==> src/rtl/serial_add_ctrl.sv <==
// serial_add_ctrl: bit-serial add/subtract engine.
// A single 1-bit full adder is stepped over WIDTH clock cycles, LSB first.
// The host uses a start/busy/done handshake. The result, carry and overflow
// flags are registered and held until the next accepted operation completes.
module serial_add_ctrl #(
    parameter int WIDTH = 8
) (
    input  logic             clk,
    input  logic             rst,
    input  logic             start,
    input  logic             sub,
    input  logic [WIDTH-1:0] op_a,
    input  logic [WIDTH-1:0] op_b,
    output logic             busy,
    output logic             done,
    output logic [WIDTH-1:0] result,
    output logic             carry_out,
    output logic             overflow
);

    localparam int CW = $clog2(WIDTH);

    typedef enum logic [1:0] {
        IDLE,
        RUN,
        DONE
    } state_t;

    state_t           state;
    logic [WIDTH-1:0] a_sh;
    logic [WIDTH-1:0] b_sh;
    logic [WIDTH-2:0] r_sh;
    logic             carry;
    logic [CW-1:0]    count;

    logic             fa_a;
    logic             fa_b;
    logic             fa_sum;
    logic             fa_cout;
    logic             last_bit;
    logic [WIDTH-1:0] r_next;

    // The one and only full adder: it works on the current LSBs and the running carry
    assign fa_a    = a_sh[0];
    assign fa_b    = b_sh[0];
    assign fa_sum  = fa_a ^ fa_b ^ carry;
    assign fa_cout = (fa_a & fa_b) | (carry & (fa_a ^ fa_b));

    // Partial result after this bit is shifted in; on the last bit this is the full word
    assign r_next   = {fa_sum, r_sh};
    assign last_bit = (count == CW'(WIDTH - 1));

    // Handshake outputs are decoded directly from the state register
    assign busy = (state == RUN);
    assign done = (state == DONE);

    // Sequencer: load operands on start, shift one bit per cycle, publish the result on the last bit
    always_ff @(posedge clk or posedge rst) begin
        if (rst) begin
            state     <= IDLE;
            a_sh      <= '0;
            b_sh      <= '0;
            r_sh      <= '0;
            carry     <= 1'b0;
            count     <= '0;
            result    <= '0;
            carry_out <= 1'b0;
            overflow  <= 1'b0;
        end else begin
            case (state)
                IDLE: begin
                    if (start) begin
                        a_sh  <= op_a;
                        b_sh  <= op_b ^ {WIDTH{sub}};
                        carry <= sub;
                        count <= '0;
                        state <= RUN;
                    end
                end
                RUN: begin
                    r_sh  <= r_next[WIDTH-1:1];
                    a_sh  <= a_sh >> 1;
                    b_sh  <= b_sh >> 1;
                    carry <= fa_cout;
                    count <= count + 1'b1;
                    if (last_bit) begin
                        // On the MSB step, carry holds the carry into the MSB, so
                        // signed overflow is that carry XOR the carry out of the MSB.
                        result    <= r_next;
                        carry_out <= fa_cout;
                        overflow  <= fa_cout ^ carry;
                        state     <= DONE;
                    end
                end
                DONE: begin
                    state <= IDLE;
                end
                default: begin
                    state <= IDLE;
                end
            endcase
        end
    end

endmodule

==> config.mk <==
export PLATFORM = ihp-sg13g2
export DESIGN_NAME = serial_add_ctrl
export DESIGN_NICKNAME = d
export VERILOG_FILES = /design/src/rtl/serial_add_ctrl.sv
export SDC_FILE = /design/constraint.sdc
export NUM_CORES = 1
export LEC_CHECK = 0
export BUFFER_PORTS_ARGS = -buffer_cell sg13g2_buf_1
export CORE_MARGIN = 22
export CORE_UTILIZATION = 55
export DETAILED_ROUTE_END_ITERATION = 7
export PLACE_DENSITY = 0.88
export SLEW_MARGIN = 15
export SYNTH_ARGS = -nofsm -noshare
export SYNTH_HDL_FRONTEND = slang
export SYNTH_SLANG_ARGS = --single-unit
export TNS_END_PERCENT = 100
==> constraint.sdc <==
create_clock -name clk -period 2.49 [get_ports clk]
set_input_delay 0.747 -clock clk [delete_from_list [all_inputs] [get_ports clk]]
set_output_delay 0.747 -clock clk [all_outputs]
set_load 0.03 [all_outputs]
==> impl_metrics.py, run 1 <==
metrics = {
    "timing": {
        "finalMaxSlewViolations": 0,
        "rsz0062_at_grt": "false",
        "hold_viol": 0,
        "slew_headroom_pct": 90.60,
        "setup-violations-final": 0,
        "setup-tns-final_ns": 0,
        "tightest_slew_ns": 0.2358,
        "fanout_violations": 0,
        "fin_worst_skew_ns": 0.004416,
        "max_freq_mhz": 618.2,
        "timing.hold.ws_ns": 0.2977,
        "period_share_pct": 64.96,
        "fin_crit_ns": 1.618,
    },
    "cts": {
        "cts-root-buf": "buf_4",
        "cts_max_level": 3,
        "path_clk_slew_ns": 0.04,
        "cts_made_buffers": 9,
        "post-cts-setup-buffers": 0,
        "clock_path_buffers": 2,
        "cts_resized": 0,
        "hold_buffers": 0,
        "insertion_delay_ns": 0.22,
        "clock-sinks": 39,
        "cts_tree": "built",
    },
    "floorplanning": {
        "dieHeight_um": 121.8,
        "boundaryPins": 32,
        "taps": 0,
        "coreArea_um2": 5879,
        "start_util_pct": 56.70,
        "num_rows": 20,
        "dieArea_um2": 14850,
        "die_w_um": 121.8,
    },
    "pwr": {
        "p_per_area_nw_per_um2": 586.7,
        "leakagePower_nw": 156.8,
        "vdd_drop_max_v": 0.002573,
        "total_power_mw": 2.179,
    },
    "worst_setup_path": {
        "arrival_ns": 0.87,
        "critPathBufInv": 1,
        "path_class": "reg -> out",
        "setup.worst_path.end_class": "primary output",
        "worstPathRequired_ns": 1.74,
        "path_delay_family": "flip-flops",
        "crit_chain": "nor2b_2 > buf_1",
        "slowest_delay_ns": 0.25,
        "critPathLaunchType": "register",
        "cp_max_fo": 6,
        "critPathSlowestCell": "dfrbpq_1",
    },
    "finish": {
        "area_growth_pct": 11.43,
        "post-route-util_pct": 63.18,
        "layout-drive-gt1-share_pct": 6.103,
        "nFillCells": 285,
        "num_antenna_cells": 0,
        "final_nets": 234,
    },
    "detailed_routing": {
        "vias_per_cell": 6.056,
        "dr.pass1.iters": 4,
        "detail-route-antenna-nets": 0,
        "first_iter_violations": 45,
        "routed_wl_um": 5205,
        "avgRoutedWirePerCell_um": 24.44,
        "drcViolationCount": 0,
        "vias": 1290,
    },
    "logic_synthesis": {
        "syn_inst": 163,
        "ys_types": 23,
        "ys_seq_area_share_pct": 57.33,
        "synth-seq-cells": 39,
        "synth_commonest_cells": "dfrbpq_1 (39), o21ai_1 (37), mux2_1 (20)",
        "yosysMostFrequentCell": "dfrbpq_1",
        "syn_nets": 183,
        "yosys.area.top_type": "dfrbpq_1",
        "synth.top_cell.area_share_pct": 57.33,
        "synth.cell_area_um2": 3333,
        "yosysWarnings": 1,
        "synth.area.top_cells": "dfrbpq_1 (57%), mux2_1 (11%), o21ai_1 (10%), a22oi_1 (4.6%), xor2_1 (3.0%)",
        "synth-main-ff-cell": "dfrbpq_1",
        "synth.avg_cell_area_um2": 20.45,
    },
    "global_route": {
        "grt_pass1_vias": 1364,
        "gr-total-overflow": 0,
        "grt_pass1_wl_um": 8481,
        "grt_antenna_before_repair": 0,
        "track_usage_pct": 5.404,
        "grt_max_degree": 9,
    },
    "worst_hold_path": {
        "worstHoldPathType": "reg -> reg",
    },
    "placed_design": {
        "hpwlAfterDp_um": 4065,
        "port_buffers": 31,
        "gp_congestion": 0.5055,
    },
    "flow_run": {
        "maxCapViolCount": 0,
    },
    "status": {
        "status": "finished clean",
    },
}
worst paths after layout:
check | endpoint | slack (ns) | startpoint | cells past startpoint
min in group asynchronous | result[1] | 0.78 | rst | 2
setup reg to reg | result[5] | 1.31 | state[0] | 4
setup / recovery | busy | 0.87 | state[0] | 2
hold / removal | b_sh[3] | 0.30 | b_sh[3] | 2
max in group asynchronous | a_sh[4] | 1.17 | rst | 4
hold reg to reg | b_sh[3] | 0.30 | b_sh[3] | 2
state kept, by name (all words and copies together) (netlist names):
| signal | count |
|---|---|
| carry | 1 |
| a_sh | 8 |
| state | 2 |
| overflow | 1 |
| r_sh | 7 |
| carry_out | 1 |
| count | 3 |
| b_sh | 8 |
| result | 8 |
layer usage:
| layer | track usage [%] | wire, µm | vias to the layer above | share of wire [%] |
|---|---|---|---|---|
| Metal5 | 0 | 14 | - | 0.27 |
| Metal4 | 0 | 101 | 2 | 1.9 |
| Metal3 | 8.691 | 2407 | 25 | 46 |
| Metal2 | 13.53 | 2681 | 553 | 52 |
| Metal1 | - | - | 710 | - |
placed cells by master, fill, tap and decap left out:
| cell | n |
|---|---|
| a21o_1 | 1 |
| nor2b_2 | 2 |
| or2_1 | 2 |
| nand2b_1 | 2 |
| nor4_1 | 1 |
| and2_1 | 3 |
| inv_1 | 6 |
| nor2b_1 | 8 |
| buf_1 | 52 |
| xnor2_1 | 3 |
| a221oi_1 | 1 |
| nand3b_1 | 2 |
| mux2_1 | 20 |
| a22oi_1 | 14 |
| and3_2 | 1 |
| buf_4 | 9 |
| xor2_1 | 7 |
| a21oi_1 | 2 |
| o21ai_1 | 37 |
| nor2_2 | 1 |
| dfrbpq_1 | 39 |
report_power, final:
group / switching [mW] / internal [mW]
logic: 0.293 / 0.282
registers: 0.120 / 1.22
clock network: 0.130 / 0.133
total: 0.543 / 1.64
worst reg2reg max path, stage delays in order, from the launching register on:
cell	delay, ns
dfrbpq_1	0.25
nor2b_2	0.21
and3_2	0.24
buf_1	0.18
mux2_1	0.19
cell type report:
cell class	count	area, µm²	area share (%)
Multi-Input combinational cell	107	1263	34.00
Clock buffer	9	130.6	3.517
Timing Repair Buffer	52	377.4	10.16
Clock inverter	1	5.443	0.1466
Sequential cell	39	1911	51.44
Inverter	5	27.22	0.7328
stage by stage:
| step | worst slack (ns) | instance area, µm² | std cells |
|---|---|---|---|
| 5_1_grt | 0.7843 | 3714 | 213 |
| 6_report | 0.8725 | 3714 | 213 |
| 4_1_cts | 0.8470 | 3714 | 213 |
| 3_5_place_dp | 0.8285 | 3578 | 203 |
| 2_1_floorplan | 0.8565 | 3333 | 163 |
| 3_3_place_gp | 0.8650 | 3578 | 203 |
cell families after synthesis:
logic type	count (synthesis)	share of synthesized area, %
compound gates	55	15.99
flops	39	57.33
simple gates	22	6.642
mux	20	10.89
buf+inv	17	4.791
xor+xnor	10	4.356
Power figures use the tool's default switching activity.
==> run 2: changes to the inputs <==
==> constraint.sdc (replaced) <==
create_clock -name clk -period 1.5 [get_ports clk]
set_input_delay 0.45 -clock clk [delete_from_list [all_inputs] [get_ports clk]]
set_output_delay 0.45 -clock clk [all_outputs]
set_load 0.03 [all_outputs]
==> impl_metrics.py, run 2 (same netlist as run 1, synthesis figures left out) <==
metrics = {
    "status": {
        "status": "finished clean",
    },
    "placed_design": {
        "hpwlAfterDp_um": 4435,
        "placedCellCount": 204,
        "placed_area_um2": 3605,
        "port_buffers": 31,
        "gp_congestion": 0.5052,
    },
    "worst_setup_path": {
        "r2r-end": "result[5]",
        "slowest_delay_ns": 0.26,
        "path_delay_family": "flip-flops",
        "cp_max_fo": 8,
        "worst-path-stages": 2,
        "r2r_slack_ns": 0.33,
        "reg2regPathDepth": 4,
        "critPathBufInv": 1,
        "worstPathRequired_ns": 1.05,
        "cp-startpoint": "state[0]",
        "critPathSlowestCell": "dfrbpq_1",
        "setup.worst_path.end_class": "primary output",
        "reg2reg_from": "state[0]",
        "critPathLaunchType": "register",
        "crit_path_end": "busy",
        "path_class": "reg -> out",
        "arrival_ns": 0.85,
        "crit_chain": "nor2b_2 > buf_1",
    },
    "timing": {
        "slew_headroom_pct": 91.68,
        "tightest_slew_ns": 0.2086,
        "setup-tns-final_ns": 0,
        "fin_worst_skew_ns": 0.003874,
        "fanout_violations": 0,
        "period_share_pct": 86.70,
        "max_freq_mhz": 769.0,
        "hold_viol": 0,
        "setup-violations-final": 0,
        "rsz0062_at_grt": "false",
        "finalMaxSlewViolations": 0,
        "fin_crit_ns": 1.300,
    },
    "finish": {
        "layout_commonest_cell": "buf_1",
        "area_growth_pct": 12.25,
        "design_area_um2": 3741,
        "layout-drive-gt1-share_pct": 7.477,
        "fin_cells": 214,
        "final_nets": 235,
        "num_antenna_cells": 0,
        "final_cell_mix": "buf_1 (50), dfrbpq_1 (39), o21ai_1 (37)",
        "largestRegisters": "a_sh x8, b_sh x8, result x8",
    },
    "pwr": {
        "vdd_drop_max_v": 0.006073,
        "total_power_mw": 3.624,
        "leakagePower_nw": 152.9,
        "p_per_area_nw_per_um2": 968.7,
    },
    "detailed_routing": {
        "detail-route-antenna-nets": 0,
        "wl_metal4_um": 175,
        "avgRoutedWirePerCell_um": 25.88,
        "dr.pass1.iters": 4,
        "routed_wl_um": 5539,
        "first_iter_violations": 71,
        "drcViolationCount": 0,
        "wl_metal3_um": 2399,
        "vias_per_cell": 6.304,
        "vias": 1349,
        "wl_metal2_um": 2964,
        "top_layer": "Metal4",
    },
    "global_route": {
        "grt_max_degree": 9,
        "grt_pass1_vias": 1355,
        "gr-total-overflow": 0,
        "grt_pass1_wl_um": 8719,
        "grt_antenna_before_repair": 0,
        "track_usage_pct": 5.539,
    },
    "cts": {
        "cts_made_buffers": 9,
        "cts_resized": 0,
        "cts_tree": "built",
        "cts_max_level": 3,
        "clock_path_buffers": 2,
        "path_clk_slew_ns": 0.04,
        "cts-root-buf": "buf_4",
        "post-cts-setup-buffers": 0,
        "insertion_delay_ns": 0.22,
        "hold_buffers": 0,
        "clock-sinks": 39,
    },
    "flow_run": {
        "maxCapViolCount": 0,
    },
    "floorplanning": {
        "dieArea_um2": 14850,
        "die_w_um": 121.8,
        "start_util_pct": 56.70,
        "boundaryPins": 32,
        "num_rows": 20,
        "taps": 0,
        "coreArea_um2": 5879,
        "dieHeight_um": 121.8,
    },
    "worst_hold_path": {
        "worstHoldPathType": "reg -> reg",
        "min-delay-start": "b_sh[2]",
    },
}
[run 2: cell types whose count changed in the layout (fill, tap and decap cells not counted)]
cell	previous run	this run
buf_8	0	1
buf_2	0	2
buf_1	52	50
[run 2: per-layer routing]
metal	track usage, %	up-vias
Metal1	-	718
Metal2	14.62	595
Metal3	8.344	36
Metal4	0	0
Metal5	0	-
[run 2: worst min-delay path by stage]
stage / end / slack (ns) / cells past startpoint
2_1_floorplan: b_sh[7] / 0.27 / 2
3_3_place_gp: b_sh[4] / 0.28 / 2
3_5_place_dp: a_sh[5] / 0.29 / 2
4_1_cts: b_sh[2] / 0.30 / 2
5_1_grt: b_sh[3] / 0.32 / 2
6_report: b_sh[2] / 0.30 / 2
[run 2: stage by stage]
step | worst slack [ns] | hold WS (ns) | utilization, %
global placement | 0.3484 | 0.2819 | 61.33
CTS | 0.1810 | 0.3016 | 63.64
global route | 0.1387 | 0.3180 | 63.64
detailed placement | 0.2281 | 0.2903 | 61.33
finish | 0.1996 | 0.2966 | 63.64
floorplan | 0.1635 | 0.2707 | -
[run 2: worst register-to-register path: cells and delay by family (launching register included)]
family | cells | stage delay [ns]
multiplexers | 1 | 0.21
buffers and inverters | 1 | 0.21
flip-flops | 1 | 0.26
AND/OR/NAND/NOR | 2 | 0.37
[run 2: power by group]
part	switching [mW]	internal, mW
combinational	0.495	0.470
sequential	0.197	2.03
clock	0.215	0.221
total	0.906	2.72
[run 2: area by class of cell]
class | count | area, µm²
Fill cell | 299 | 2137
Sequential cell | 39 | 1911
Multi-Input combinational cell | 107 | 1263
Timing Repair Buffer | 53 | 404.6
Clock buffer | 9 | 130.6
Inverter | 5 | 27.22
Clock inverter | 1 | 5.443
==> run 3: changes to the inputs <==
--- a/config.mk
+++ b/config.mk
@@ -6,10 +6,11 @@
 export NUM_CORES = 1
 export LEC_CHECK = 0
 export BUFFER_PORTS_ARGS = -buffer_cell sg13g2_buf_1
+export CORE_ASPECT_RATIO = 1.75
 export CORE_MARGIN = 22
-export CORE_UTILIZATION = 55
+export CORE_UTILIZATION = 30
 export DETAILED_ROUTE_END_ITERATION = 7
-export PLACE_DENSITY = 0.88
+export PLACE_DENSITY = 0.56
 export SLEW_MARGIN = 15
 export SYNTH_ARGS = -nofsm -noshare
 export SYNTH_HDL_FRONTEND = slang
==> impl_metrics.py, run 3 (same netlist as run 1, synthesis figures left out) <==
metrics = {
    "timing": {
        "setup-violations-final": 0,
        "finalMaxSlewViolations": 0,
        "setup-tns-final_ns": 0,
        "fanout_violations": 0,
        "max_freq_mhz": 754.1,
        "timing.hold.ws_ns": 0.2970,
        "period_share_pct": 88.41,
        "tightest_slew_ns": 0.2249,
        "fin_crit_ns": 1.326,
        "fin_worst_skew_ns": 0.003840,
        "hold_viol": 0,
        "slew_headroom_pct": 91.03,
        "rsz0062_at_grt": "false",
    },
    "worst_setup_path": {
        "setup.worst_path.end_class": "primary output",
        "cp_max_fo": 8,
        "path_class": "reg -> out",
        "r2r-end": "b_sh[4]",
        "reg2regPathDepth": 6,
        "r2r_slack_ns": 0.30,
        "worstPathRequired_ns": 1.05,
        "reg2reg_from": "state[1]",
        "critPathLaunchType": "register",
        "arrival_ns": 0.88,
    },
    "flow_run": {
        "maxCapViolCount": 0,
    },
    "placed_design": {
        "hpwlAfterDp_um": 4427,
        "port_buffers": 31,
        "gp_congestion": 0.5126,
    },
    "cts": {
        "cts_resized": 0,
        "cts-root-buf": "buf_4",
        "cts_tree": "built",
        "hold_buffers": 0,
        "cts_max_level": 3,
        "cts_made_buffers": 9,
        "path_clk_slew_ns": 0.04,
        "clock-sinks": 39,
        "post-cts-setup-buffers": 0,
        "insertion_delay_ns": 0.23,
        "clock_path_buffers": 2,
    },
    "finish": {
        "layout-drive-gt1-share_pct": 8.019,
        "area_growth_pct": 11.43,
        "num_antenna_cells": 0,
        "final_cell_mix": "buf_1 (47), dfrbpq_1 (39), o21ai_1 (37)",
        "final_nets": 233,
        "regArea_um2": 1911,
        "nFillCells": 721,
        "largestRegisters": "a_sh x8, b_sh x8, result x8",
        "layout_commonest_cell": "buf_1",
        "multi_input_area_um2": 1263,
    },
    "global_route": {
        "grt_max_degree": 9,
        "track_usage_pct": 3.783,
        "gr-total-overflow": 0,
        "grt_antenna_before_repair": 0,
        "grt_pass1_vias": 1395,
        "grt_pass1_wl_um": 9057,
    },
    "detailed_routing": {
        "dr.pass1.iters": 4,
        "detail-route-antenna-nets": 0,
        "avgRoutedWirePerCell_um": 27.14,
        "routed_wl_um": 5754,
        "drcViolationCount": 0,
        "vias_per_cell": 6.175,
        "vias": 1309,
        "first_iter_violations": 102,
    },
    "pwr": {
        "p_per_area_nw_per_um2": 973.4,
        "vdd_drop_max_v": 0.009109,
        "leakagePower_nw": 453.3,
    },
    "floorplanning": {
        "start_util_pct": 30.93,
        "die_w_um": 123.7,
        "taps": 0,
        "dieArea_um2": 22690,
        "boundaryPins": 32,
        "coreArea_um2": 10780,
        "num_rows": 36,
        "dieHeight_um": 183.4,
    },
    "status": {
        "status": "finished clean",
    },
    "worst_hold_path": {
        "holdPathEnd": "a_sh[4]",
        "worstHoldPathType": "reg -> reg",
        "hold-path-cell-count": 2,
        "min-delay-start": "a_sh[4]",
    },
}
[run 3: through the flow]
step	total power, mW	cell area [µm²]	cells	util (%)	setup slack [ns]
2_1_floorplan	2.972	3333	163	-	0.1635
3_3_place_gp	3.204	3578	202	33.20	0.2352
3_5_place_dp	3.210	3578	202	33.20	0.2289
4_1_cts	3.662	3714	212	34.46	0.1523
5_1_grt	3.826	3714	212	34.46	0.09111
6_report	3.615	3714	212	34.46	0.1739
[run 3: power by group]
group	internal, mW	switching, mW
registers	2.03	0.189
logic	0.468	0.484
clock network	0.222	0.227
[run 3: how the worst max path moves through the flow]
stage	from	endpoint	slack, ns	depth (start not counted)
after floorplan	rst	a_sh[0]	0.16	1
after global placement	sub	b_sh[4]	0.24	5
after detailed placement	sub	b_sh[4]	0.23	5
after CTS	state[0]	busy	0.15	2
after global routing	state[0]	busy	0.09	2
final	state[0]	busy	0.17	2
[run 3: critical path, stage by stage (launching register included)]
cell and delay (ns):
dfrbpq_1 0.27, nor2b_2 0.20, buf_1 0.19
[run 3: metal layers]
layer   track usage [%]  routed length [µm]  vias up
Metal1                -                   -      715
Metal2            10.86                3403      572
Metal3            5.057                2254       20
Metal4                0                  89        2
Metal5                0                   7        -
[run 3: cell type report]
cell class                 instances  area share [%]
sequential                        39           51.44
multi-input combinational        107           34.00
timing repair buffer              51           10.16
clock buffer                       9           3.517
inverter                           5          0.7328
clock inverter                     1          0.1466
